--- src/rtl/gcd_unit_if.sv ---
// gcd_unit_if: operand/result handshake bundle for gcd_unit.
// master = operand producer / result consumer, slave = the GCD unit itself.
interface gcd_unit_if #(
  parameter int WIDTH = 16
);
  logic             in_valid;
  logic             in_ready;
  logic [WIDTH-1:0] a_in;
  logic [WIDTH-1:0] b_in;
  logic             out_valid;
  logic             out_ready;
  logic [WIDTH-1:0] gcd_out;
  logic             busy;

  modport master (
    output in_valid, a_in, b_in, out_ready,
    input  in_ready, out_valid, gcd_out, busy
  );

  modport slave (
    input  in_valid, a_in, b_in, out_ready,
    output in_ready, out_valid, gcd_out, busy
  );
endinterface

--- src/rtl/gcd_unit.sv ---
// gcd_unit: subtractive-Euclid GCD engine with a valid/ready operand port
// and a valid/ready result port. One subtraction per clock in CALC.
// Optional feature: define GCD_ITER_COUNT_EN to add the iter_count output,
// a saturating count of subtraction steps of the current/last operation.
module gcd_unit #(
  parameter int WIDTH = 16
) (
  input  logic             clk,
  input  logic             rst_n,
  gcd_unit_if.slave        bus
`ifdef GCD_ITER_COUNT_EN
  ,
  output logic [WIDTH-1:0] iter_count
`endif
);

  typedef enum logic [1:0] {
    ST_IDLE = 2'd0,
    ST_CALC = 2'd1,
    ST_DONE = 2'd2
  } state_t;

  state_t           state_q, state_d;
  logic [WIDTH-1:0] a_q, a_d;
  logic [WIDTH-1:0] b_q, b_d;
  logic [WIDTH-1:0] gcd_q, gcd_d;
  logic             in_ready_q, in_ready_d;
  logic             busy_q, busy_d;
  logic             out_valid_q, out_valid_d;

`ifdef GCD_ITER_COUNT_EN
  logic [WIDTH-1:0] cnt_q, cnt_d;
`endif

  // Next-state, datapath and registered-output decode for the GCD FSM.
  always_comb begin
    state_d = state_q;
    a_d     = a_q;
    b_d     = b_q;
    gcd_d   = gcd_q;
`ifdef GCD_ITER_COUNT_EN
    cnt_d   = cnt_q;
`endif
    case (state_q)
      ST_IDLE: begin
        if (bus.in_valid) begin
          a_d     = bus.a_in;
          b_d     = bus.b_in;
          state_d = ST_CALC;
`ifdef GCD_ITER_COUNT_EN
          cnt_d   = '0;
`endif
        end
      end
      ST_CALC: begin
        // Zero and equality tests come first so the subtraction below is
        // always larger-minus-smaller and never wraps.
        if (a_q == '0) begin
          gcd_d   = b_q;
          state_d = ST_DONE;
        end else if (b_q == '0) begin
          gcd_d   = a_q;
          state_d = ST_DONE;
        end else if (a_q == b_q) begin
          gcd_d   = a_q;
          state_d = ST_DONE;
        end else begin
          if (a_q > b_q) begin
            a_d = a_q - b_q;
          end else begin
            b_d = b_q - a_q;
          end
`ifdef GCD_ITER_COUNT_EN
          if (cnt_q != '1) begin
            cnt_d = cnt_q + WIDTH'(1);
          end
`endif
        end
      end
      ST_DONE: begin
        if (bus.out_ready) begin
          state_d = ST_IDLE;
        end
      end
      default: begin
        state_d = ST_IDLE;
      end
    endcase

    in_ready_d  = (state_d == ST_IDLE);
    busy_d      = (state_d == ST_CALC);
    out_valid_d = (state_d == ST_DONE);
  end

  // State, operand, result and status-output registers; async active-low reset.
  always_ff @(posedge clk or negedge rst_n) begin
    if (!rst_n) begin
      state_q     <= ST_IDLE;
      a_q         <= '0;
      b_q         <= '0;
      gcd_q       <= '0;
      in_ready_q  <= 1'b1;
      busy_q      <= 1'b0;
      out_valid_q <= 1'b0;
`ifdef GCD_ITER_COUNT_EN
      cnt_q       <= '0;
`endif
    end else begin
      state_q     <= state_d;
      a_q         <= a_d;
      b_q         <= b_d;
      gcd_q       <= gcd_d;
      in_ready_q  <= in_ready_d;
      busy_q      <= busy_d;
      out_valid_q <= out_valid_d;
`ifdef GCD_ITER_COUNT_EN
      cnt_q       <= cnt_d;
`endif
    end
  end

  assign bus.in_ready  = in_ready_q;
  assign bus.busy      = busy_q;
  assign bus.out_valid = out_valid_q;
  assign bus.gcd_out   = gcd_q;

`ifdef GCD_ITER_COUNT_EN
  assign iter_count = cnt_q;
`endif

endmodule

--- src/flat_wrapper.sv ---
// flat-port wrapper written by rule: the top's interface ports become plain ports
module gcd_unit_flat 
#(
  parameter int WIDTH = 16
)
  (clk, rst_n, bus_in_valid, bus_a_in, bus_b_in, bus_out_ready, bus_in_ready, bus_out_valid, bus_gcd_out, bus_busy);
  gcd_unit_if #(.WIDTH(WIDTH)) bus_i ();
  input  logic clk;
  input  logic rst_n;
  input wire logic [$bits(bus_i.in_valid)-1:0] bus_in_valid;
  input wire logic [$bits(bus_i.a_in)-1:0] bus_a_in;
  input wire logic [$bits(bus_i.b_in)-1:0] bus_b_in;
  input wire logic [$bits(bus_i.out_ready)-1:0] bus_out_ready;
  output wire logic [$bits(bus_i.in_ready)-1:0] bus_in_ready;
  output wire logic [$bits(bus_i.out_valid)-1:0] bus_out_valid;
  output wire logic [$bits(bus_i.gcd_out)-1:0] bus_gcd_out;
  output wire logic [$bits(bus_i.busy)-1:0] bus_busy;
  assign bus_i.in_valid = bus_in_valid;
  assign bus_i.a_in = bus_a_in;
  assign bus_i.b_in = bus_b_in;
  assign bus_i.out_ready = bus_out_ready;
  assign bus_in_ready = bus_i.in_ready;
  assign bus_out_valid = bus_i.out_valid;
  assign bus_gcd_out = bus_i.gcd_out;
  assign bus_busy = bus_i.busy;
  gcd_unit #(.WIDTH(WIDTH)) u_core (.clk(clk), .rst_n(rst_n), .bus(bus_i));
endmodule
--- config.mk ---
export PLATFORM = asap7
export DESIGN_NAME = gcd_unit_flat
export DESIGN_NICKNAME = d
export VERILOG_FILES = /design/src/rtl/gcd_unit_if.sv /design/src/rtl/gcd_unit.sv /design/src/flat_wrapper.sv
export SDC_FILE = /design/constraint.sdc
export NUM_CORES = 1
export LEC_CHECK = 0
export ABC_AREA = 1
export ABC_CLOCK_PERIOD_IN_PS = 1060
export BUFFER_PORTS_ARGS = -buffer_cell BUFx2_ASAP7_75t_R
export CAP_MARGIN = 10
export CORE_MARGIN = 1
export CORE_UTILIZATION = 35
export CORNER = TC
export CTS_CLUSTER_DIAMETER = 15
export DETAILED_ROUTE_END_ITERATION = 10
export REMOVE_ABC_BUFFERS = 1
export SYNTH_ARGS = -nofsm -noshare
export SYNTH_HDL_FRONTEND = slang
export SYNTH_SLANG_ARGS = --single-unit
export TNS_END_PERCENT = 50
--- constraint.sdc ---
# times in ps, capacitances in fF
create_clock -name clk -period 1060 [get_ports clk]
set_clock_uncertainty 15 [all_clocks]
set_input_delay 53 -clock clk [delete_from_list [all_inputs] [get_ports clk]]
set_output_delay 53 -clock clk [all_outputs]
set_load 1 [all_outputs]
# Word level (Yosys, flattened, before mapping)
# Cells that the tools add are included.
dict set report word_totals {
  output_inout_bits 19
  ff_bits 53
}
dict set report classes {
  reduce_logical 9
  n_addsub 2
  n_eq_ne 11
  n_mux 21
  n_lt_le_gt_ge 1
}
# op n
set op_table {}
lappend op_table {{$mux W16} 13}
lappend op_table {{$pmux W16 S2} 2}
lappend op_table {{$logic_not A16 Y1} 2}
lappend op_table {{$sub A16 B16 Y16} 2}
lappend op_table {{$eq A16 B16 Y1} 1}
lappend op_table {{$gt A16 B16 Y1} 1}
lappend op_table {{$reduce_and A6 Y1} 2}
lappend op_table {{$mux W2} 5}
lappend op_table {{$ne A2 B2 Y1 const B} 5}
lappend op_table {{$pmux W2 S3} 1}
lappend op_table {{$eq A2 B1 Y1 const B} 2}
lappend op_table {{$eq A2 B2 Y1 const B} 2}
lappend op_table {{$logic_not A2 Y1} 2}
lappend op_table {{$reduce_bool A3 Y1} 1}
lappend op_table {{$ne A2 B1 Y1 const B} 1}
lappend op_table {{$reduce_and A2 Y1} 1}
lappend op_table {{$reduce_bool A2 Y1} 1}

# Longest topological paths before layout
# Gate-level depths: netlist (run 1).
dict set report depth {
  ltp_word 6
  depth_mapped 13
}

# Worst setup path after synthesis (run 1)
# No wires, ideal clock.
dict set report synth_path {
  path_kind {reg2reg}
  from {reg u_core.a_q[0]}
  to {reg u_core.a_q[10]}
  arrival_ps 381.3
  path_stages_with_launch 13
  setup_time_ps 25.3
  setup_slack_ps 638.4
  path_cell_list {DFFASRHQNx1 -> INVx1 -> NOR2x1 -> FAx1 -> INVx1 -> NOR2x1 -> OAI21x1 -> OAI21x1 -> AOI21x1 -> OAI21x1 -> BUFx2 -> AOI21x1 -> AOI21x1}
}
dict set report synth_via {
  elab_chain_cells 6
}
# element line
set synth_rtl {}
lappend synth_rtl {{from (decl)} gcd_unit.sv:24} ;# logic [WIDTH-1:0] a_q, a_d;
lappend synth_rtl {{from (signal assigned)} gcd_unit.sv:99} ;# a_q <= '0;
lappend synth_rtl {{from (signal assigned)} gcd_unit.sv:110} ;# a_q <= a_d;
lappend synth_rtl {{$sub A16 B16 Y16} gcd_unit.sv:69} ;# a_d = a_q - b_q;
lappend synth_rtl {{$mux W16} gcd_unit.sv:68} ;# if (a_q > b_q) begin
lappend synth_rtl {{$mux W16} gcd_unit.sv:64} ;# end else if (a_q == b_q) begin
lappend synth_rtl {{$mux W16} gcd_unit.sv:61} ;# end else if (b_q == '0) begin
lappend synth_rtl {{$mux W16} gcd_unit.sv:58} ;# if (a_q == '0) begin
lappend synth_rtl {{$pmux W16 S2} gcd_unit.sv:44} ;# case (state_q)
# Several ways; a longest one is shown, not always the timed one. The select of a mux whose other input is x is not followed.
# A chain may end at the register's enable or synchronous reset.

# Worst setup path after layout (run 1)
dict set report layout_path {
  from {reg u_core.a_q[4]}
  to {reg u_core.b_q[7]}
}
dict set report layout_via {
  elab_chain_cells 6
}
# element line
set layout_rtl {}
lappend layout_rtl {{$sub A16 B16 Y16} gcd_unit.sv:71} ;# b_d = b_q - a_q;
lappend layout_rtl {{$mux W16} gcd_unit.sv:68}
lappend layout_rtl {{$mux W16} gcd_unit.sv:64}
lappend layout_rtl {{$mux W16} gcd_unit.sv:61}
lappend layout_rtl {{$mux W16} gcd_unit.sv:58}
lappend layout_rtl {{$pmux W16 S2} gcd_unit.sv:44}
lappend layout_rtl {{to (signal assigned)} gcd_unit.sv:100} ;# b_q <= '0;
lappend layout_rtl {{to (signal assigned)} gcd_unit.sv:111} ;# b_q <= b_d;
lappend layout_rtl {{to (decl)} gcd_unit.sv:25} ;# logic [WIDTH-1:0] b_q, b_d;
# Several ways; a longest one is shown, not always the timed one. The select of a mux whose other input is x is not followed.

==> results of run 1 <==
## metal layers
metal  track usage (%)  up-vias  part of all wire (%)
M7                   0        -                     0
M1                   -     2390                     -
M4                1.52       33                   6.6
M2                20.1     3569                    42
M3                16.2      266                    49
M5                1.16        0                   1.9
M6                   0        0                     0
## critical path: cells and delay by family (launching register included)
| family | cells | cell delay [ps] |
|---|---|---|
| flops | 1 | 96 |
| simple gates | 6 | 191 |
| compound gates | 4 | 159 |
| buf+inv | 1 | 67 |
## cell families after synthesis
logic type               after synthesis  synth area share (%)
buffers and inverters                127                  8.28
AND/OR/NAND/NOR                      266                  30.1
AO/OA/AOI/OAI                        228                  30.3
other                                  1                0.0523
XOR/XNOR                              39                  7.57
flip-flops                            51                  23.1
adder cells (fa/ha/maj)                2                 0.488
## placed cells by master (no fill, tap or decap), types with 2 or more instances in the layout
cell type and count:
AND2x2 19, OAI21x1 97, NAND2x1 118, BUFx2 60, BUFx4 5, INVx1 87, FAx1 2, OA21x2 8
XNOR2x2 11, NOR3x1 3, NAND3x1 17, NOR2x1 76, DFFASRHQNx1 51, XNOR2x1 5, AO21x1 42, TIEHIx1 51
AND3x1 21, NOR2x2 2, AOI21x1 77, BUFx3 5, INVx2 2, XOR2x2 23, NAND2x2 6, OR2x2 3
OAI22x1 3
## registers in the layout, summed over array words and instances (netlist names)
name                  cells
u_core.a_q               16
u_core.b_q               16
u_core.bus.busy           1
u_core.bus.gcd_out       16
u_core.bus.in_ready       1
u_core.bus.out_valid      1
## cell type report
cell class	count	area (um2)	area share [%]
repair buffers	65	4.81	5.24
inverters	89	3.92	4.28
well taps	112	3.27	3.56
multi-input cells	535	57.3	62.5
tie cells	51	2.23	2.43
clock buffers	6	0.685	0.747
flip-flops and latches	51	19.3	21.1
clock inverters	2	0.190	0.207
## stage by stage
step                      std cells  cell area, um2  hold slack [ps]  util [%]
after floorplan                 726            82.8             11.3         -
after global placement          897            90.4             54.5      38.9
after detailed placement        897            90.4             54.8      38.9
after CTS                       911            91.7             4.31      39.4
after global routing            911            91.7             4.15      39.4
final                           911            91.7             6.32      39.4
## what timing repair did
action | 4_1_cts | 5_1_grt
gates resized for setup | 0 | 0
endpoints found under the hold margin | 22 | 0
hold buffers | 6 | 0
setup buffers | 0 | 0
## worst min-delay path by stage
stage | start | end | slack, ps | cells after the start
detailed placement | u_core.bus.gcd_out[5] | u_core.bus.gcd_out[5] | 55 | 2
finish | bus_b_in[3] | u_core.b_q[3] | 6 | 4
global route | bus_b_in[3] | u_core.b_q[3] | 4 | 4
floorplan | rst_n | u_core.bus.in_ready | 11 | 0
global placement | rst_n | u_core.b_q[8] | 54 | 1
CTS | bus_b_in[3] | u_core.b_q[3] | 4 | 4
==> results.ini, run 1 <==
[timing]
setup_viol=0
rsz0062_at_grt=false
fin_crit_sh_pct=52.0
period_minus_slack_ps=551
tightestPinTransition_ps=179
fmax_mhz=1810
worst_slack_ps=509
slew_headroom_pct=44.2
final_max_slew_viol_count=0
hold_viol=0
fin_setup_tns_ps=0

[cts]
clkSinkCount=51
cts_buffer_depth=2
cts_made_buffers=5
root_buffer=BUFx4
clk_latency_ps=62
cts_htree_levels=2
clk_pin_slew_ps=31
cts_tree=built

[critical_path]
critPathCapture=u_core.b_q[7]
cp_max_fo=19
crit_chain=NAND2x1 > NOR2x1 > NAND2x1 > NOR2x1 > NOR2x1 > OAI21x1 > AOI21x1 > OAI21x1 > BUFx3 > NAND2x1 > OAI21x1
worstPathRequired_ps=1101
start_kind=register
startpoint=u_core.a_q[4]
cp_slowest_cell=DFFASRHQNx1
worstReg2RegEnd=u_core.b_q[7]
worst-r2r-cell-count=11
r2r_setup_slack_ps=509
slowest_delay_ps=96
crit_arrival_ps=593
worstSetupPathType=register to register
reg2reg_from=u_core.a_q[4]
critPathCaptureType=register

[floorplan]
core-area_um2=233
die_w_um=17.5
die_area_um2=305
chipHeight_um=17.5
start_util_pct=35.9
rows=56
boundaryPins=55

[logic_synthesis]
synth_cell_type_count=27
synthFlopType=DFFASRHQNx1
avgSynthCellArea_um2=0.117
async_flop_share_pct=100
synth_cells=714
synthesis.area_um2=83.6
synthTopCellsByCount=118 x NAND2x1, 97 x OAI21x1, 88 x INVx1
synth-seq-cells=51
yosys_warnings=1
synth_top_area_share_pct=23.1
synth-seq-area-share_pct=23.1
yosys-top-cells-area=DFFASRHQNx1 23%, OAI21x1 14%, NAND2x1 12%, AOI21x1 11%, NOR2x1 8.0%
synth_top_cell_by_area=DFFASRHQNx1
post-synth-top-count-cell=NAND2x1

[flow_run]
drv_cap=0

[hold_path]
hold_class=input pin to register

[place]
dp_hpwl_um=1600
gp_congestion=0.611
place_ws_ps=521
placement.io_buffers=54

[global_routing]
grt_max_degree=45
grt-ovfl-total=0
grt.total_usage_pct=8.05
grt_pass1_vias=5680
grt_pass1_wl_um=3070

[finish]
syn2layout_area_growth_pct=9.73
drive_gt1_share_pct=18.4
nets=836
diodes=0
fill_cells=1315

[drt]
wl_m3_um=972
post_drt_wl_per_cell_um=2.18
drc_errors=0
drtPass1Iterations=4
drt-total-wl_um=1990
drt-initial-drc-count=80
vias_per_cell=6.87
antenna_left=0
dr_wl_m4_um=131
routed-via-count=6258
m2Wirelength_um=844

[outcome]
outcome=finished, final reports clean

Power of run 1 is not shown: default switching activity piles up to over one toggle a cycle in this logic, so the estimate is an artifact.
==> run 2, diff against run 1 <==
ABC_CLOCK_PERIOD_IN_PS = 490   (was 1060)
clock period = 490 ps   (was 1060 ps; I/O delays follow)
==> run 2 against run 1 <==
- routed wire length rose by 2.4%
- die area did not move
- setup slack got worse by 470 ps
- utilization increased by 2.1 points
==> results.ini, run 2 (synthesized netlist as in run 1, its figures left out) <==
[outcome]
outcome=finished, final reports clean

[drt]
routed-via-count=6384
drc_errors=0
drtPass1Iterations=3
drt-initial-drc-count=136
wl_m3_um=1010
drt-total-wl_um=2030
post_drt_wl_per_cell_um=2.09
dr.max_layer_used=M5
antenna_left=0
vias_per_cell=6.55
dr_wl_m4_um=147
m2Wirelength_um=845

[timing]
worst_slack_ps=42.6
final_max_slew_viol_count=0
fmax_mhz=2240
rsz0062_at_grt=false
setup_viol=0
hold_viol=0
tightestPinTransition_ps=175
fin_crit_sh_pct=91.3
hold_ws_ps=0.0559
period_minus_slack_ps=447
slew_headroom_pct=45.4

[critical_path]
worstPathRequired_ps=518
critPathCaptureType=register
start_kind=register
cp_slowest_cell=DFFASRHQNx1
cp_max_fo=9
slowest_delay_ps=84
crit_chain=INVx1 > NOR2x1 > FAx1 > INVx1 > NOR2x1 > OAI21x1 > OAI21x1 > AOI21x1 > OAI21x1 > NAND2x2 > INVx2 > OAI21x1
cp_common_cell=OAI21x1
crit_arrival_ps=476
worstSetupPathType=register to register

[finish]
diodes=0
drive_gt1_share_pct=24.4
final_common_cell=NAND2x1
nets=900
fill_cells=1301
seqCellArea_um2=19.3
final_cell_count_no_fill=975
syn2layout_area_growth_pct=15.5
layout_common_cells=118 x NAND2x1, 117 x BUFx2, 97 x OAI21x1, 87 x INVx1, 77 x AOI21x1
multi_input_area_um2=57.3
final_core_util_pct=41.5

[cts]
cts_made_buffers=5
clkSinkCount=51
cts_htree_levels=2
clk_pin_slew_ps=33
root_buffer=BUFx4
clk_latency_ps=64
cts_buffer_depth=2
cts_tree=built

[floorplan]
chipHeight_um=17.5
start_util_pct=35.9
boundaryPins=55
die_area_um2=305
rows=56
die_w_um=17.5
core-area_um2=233

[global_routing]
grt_pass1_vias=6010
grt_pass1_wl_um=3170
grt.total_usage_pct=8.33
grt_max_degree=39
grt-ovfl-total=0

[flow_run]
drv_cap=0

[place]
placement.io_buffers=54
place_ws_ps=41.7
dp_hpwl_um=1640
gp_congestion=0.616
dp_cells=904

[hold_path]
hold_class=input pin to register

run 2: cell count changes in the layout (fill, tap and decap cells not counted):
cell / change
BUFx2: +57
INVx4: -1
BUFx8: -1
BUFx10: +1
INVx3: +1
BUFx3: +7
run 2: worst max-delay path: cells and delay by family, from the launching register on:
kind,cells,cell delay [ps]
compound gates,5,101
fa+ha+maj,1,37
buf+inv,3,100
flops,1,84
simple gates,3,90
run 2: metal layers:
layer  GRT usage, %  vias up
M5             1.11        0
M3             17.2      259
M4             1.61       31
M1                -     2519
M6                0        0
M7                0        -
M2             20.4     3575
run 2: path summary, 6_finish.rpt:
kind                                  startpoint                     to  slack (ps)  cells after the start
max                                u_core.a_q[0]          u_core.a_q[2]          43                     12
min in group asynchronous                  rst_n    u_core.bus.in_ready           6                      5
min                                  bus_a_in[7]          u_core.a_q[7]        0.06                      6
max reg2reg                        u_core.a_q[0]          u_core.a_q[2]          43                     12
max in group asynchronous                  rst_n         u_core.a_q[15]         383                      5
min reg2reg                u_core.bus.gcd_out[0]  u_core.bus.gcd_out[0]          53                      2
run 2: what timing repair did:
action | 4_1_cts | 5_1_grt
gates resized for setup | 0 | 0
setup buffers | 0 | 0
hold buffers | 62 | 1
hold endpoints to repair | 66 | 1
run 2: final cells by class:
class,instances,share of cell area [%]
Clock buffer,6,0.740
Clock inverter,2,0.181
Inverter,89,4.06
Multi-Input combinational cell,535,59.4
Sequential cell,51,20.0
Tap cell,112,3.38
Tie cell,51,2.31
Timing Repair Buffer,129,9.92
run 2: metrics by stage:
step,instance area [um2],TNS (ps)
2_1_floorplan,82.8,-7718
6_report,96.5,0
3_5_place_dp,91.0,0
5_1_grt,96.5,0
4_1_cts,96.4,0
3_3_place_gp,91.0,0
Power of run 2 is left out for the same reason.
==> run 3, diff against run 2 <==
PLACE_DENSITY_LB_ADDON = 0.3   (was unset)
==> run 3 against run 2 <==
- highest routed layer unchanged
- via count up 0.67%
- sequential share of layout area about the same
- fmax shrank 2.1%
- non-clock buffer count rose by 1
- critical path depth unchanged
- register-to-register slack worse by 9.7 ps
- clock-buffer cell count shrank 1
==> results.ini, run 3 (synthesized netlist as in run 1, its figures left out) <==
[floorplan]
rows=56
die_w_um=17.5
boundaryPins=55
chipHeight_um=17.5
die_area_um2=305
core-area_um2=233
start_util_pct=35.9

[critical_path]
worstPathRequired_ps=518
start_kind=register
worstSetupPathType=register to register
crit_arrival_ps=485
cp_common_cell=OAI21x1
slowest_delay_ps=84
critPathCaptureType=register
cp_slowest_cell=DFFASRHQNx1
cp_max_fo=9
crit_chain=INVx1 > NOR2x1 > FAx1 > INVx1 > NOR2x1 > OAI21x1 > OAI21x1 > AOI21x1 > OAI21x1 > NAND2x2 > INVx2 > OAI21x1
worst-r2r-cell-count=12

[drt]
post_drt_wl_per_cell_um=2.09
m2Wirelength_um=845
dr_wl_m4_um=142
wl_m3_um=991
drt-initial-drc-count=135
dr.max_layer_used=M5
drtPass1Iterations=3
antenna_left=0
drt-total-wl_um=2040
routed-via-count=6427
drc_errors=0
vias_per_cell=6.59

[finish]
nets=901
drive_gt1_share_pct=24.4
syn2layout_area_growth_pct=15.3
diodes=0
final_common_cell=NAND2x1
layout_common_cells=118 x NAND2x1, 116 x BUFx2, 97 x OAI21x1, 87 x INVx1, 77 x AOI21x1

[timing]
slew_headroom_pct=57.4
tightestPinTransition_ps=136
hold_viol=0
fmax_mhz=2190
final_max_slew_viol_count=0
setup_viol=0
hold_ws_ps=1.46
period_minus_slack_ps=457
rsz0062_at_grt=false
fin_crit_sh_pct=93.3

[cts]
cts_hold_buf=61
cts_made_buffers=5
cts_resized=0
clkSinkCount=51
root_buffer=BUFx4
cts_htree_levels=2
cts_setup_buffers=0
cts_buffer_depth=2
clk_latency_ps=63
cts_tree=built
clk_pin_slew_ps=31

[global_routing]
grt_pass1_vias=6042
grt.total_usage_pct=8.37
grt_max_degree=39
grt_pass1_wl_um=3200
grt-ovfl-total=0

[place]
placement.io_buffers=54
gp_congestion=0.623
dp_hpwl_um=1640

[outcome]
outcome=finished, final reports clean

[flow_run]
drv_cap=0

[hold_path]
min_path_cells=5
hold_class=input pin to register

[run 3: layout make-up]
| type | count | area (um2) |
|---|---|---|
| clock buffers | 5 | 0.510 |
| clock inverters | 2 | 0.160 |
| inverters | 89 | 3.92 |
| multi-input cells | 535 | 57.3 |
| repair buffers | 130 | 9.68 |
| flip-flops and latches | 51 | 19.3 |
| tie cells | 51 | 2.23 |
| well taps | 112 | 3.27 |
| fillers | 1311 | 136 |
[run 3: metrics by stage]
stage / instance area, um2 / worst slack (ps) / setup TNS, ps / instances / utilization [%]
detailed placement: 91.2 / 36.0 / 0 / 906 / 39.2
CTS: 96.3 / 34.3 / 0 / 974 / 41.4
global placement: 91.2 / 44.8 / 0 / 906 / 39.2
finish: 96.4 / 32.9 / 0 / 975 / 41.4
global route: 96.4 / 8.83 / 0 / 975 / 41.4
floorplan: 82.8 / -264 / -7718 / 726 / -
[run 3: layer usage]
metal  GRT usage [%]  vias to the layer above
M1                 -                     2521
M2              20.5                     3589
M3              16.8                      272
M4              1.57                       45
M5              1.76                        0
M6                 0                        0
M7                 0                        -
[run 3: worst paths after layout]
kind | from | endpoint | slack, ps
max | u_core.a_q[0] | u_core.a_q[6] | 33
min | bus_b_in[8] | u_core.b_q[8] | 1
max reg2reg | u_core.a_q[0] | u_core.a_q[6] | 33
min reg2reg | u_core.bus.gcd_out[12] | u_core.bus.gcd_out[12] | 53
max in group asynchronous | rst_n | u_core.bus.busy | 396
min in group asynchronous | rst_n | u_core.bus.gcd_out[8] | 14
[run 3: critical path, delay by kind of cell, from the launching register on]
family | cells | cell delay [ps]
buf+inv | 3 | 102
compound gates | 5 | 102
flops | 1 | 84
simple gates | 3 | 92
fa+ha+maj | 1 | 38
Power of run 3 is left out for the same reason.
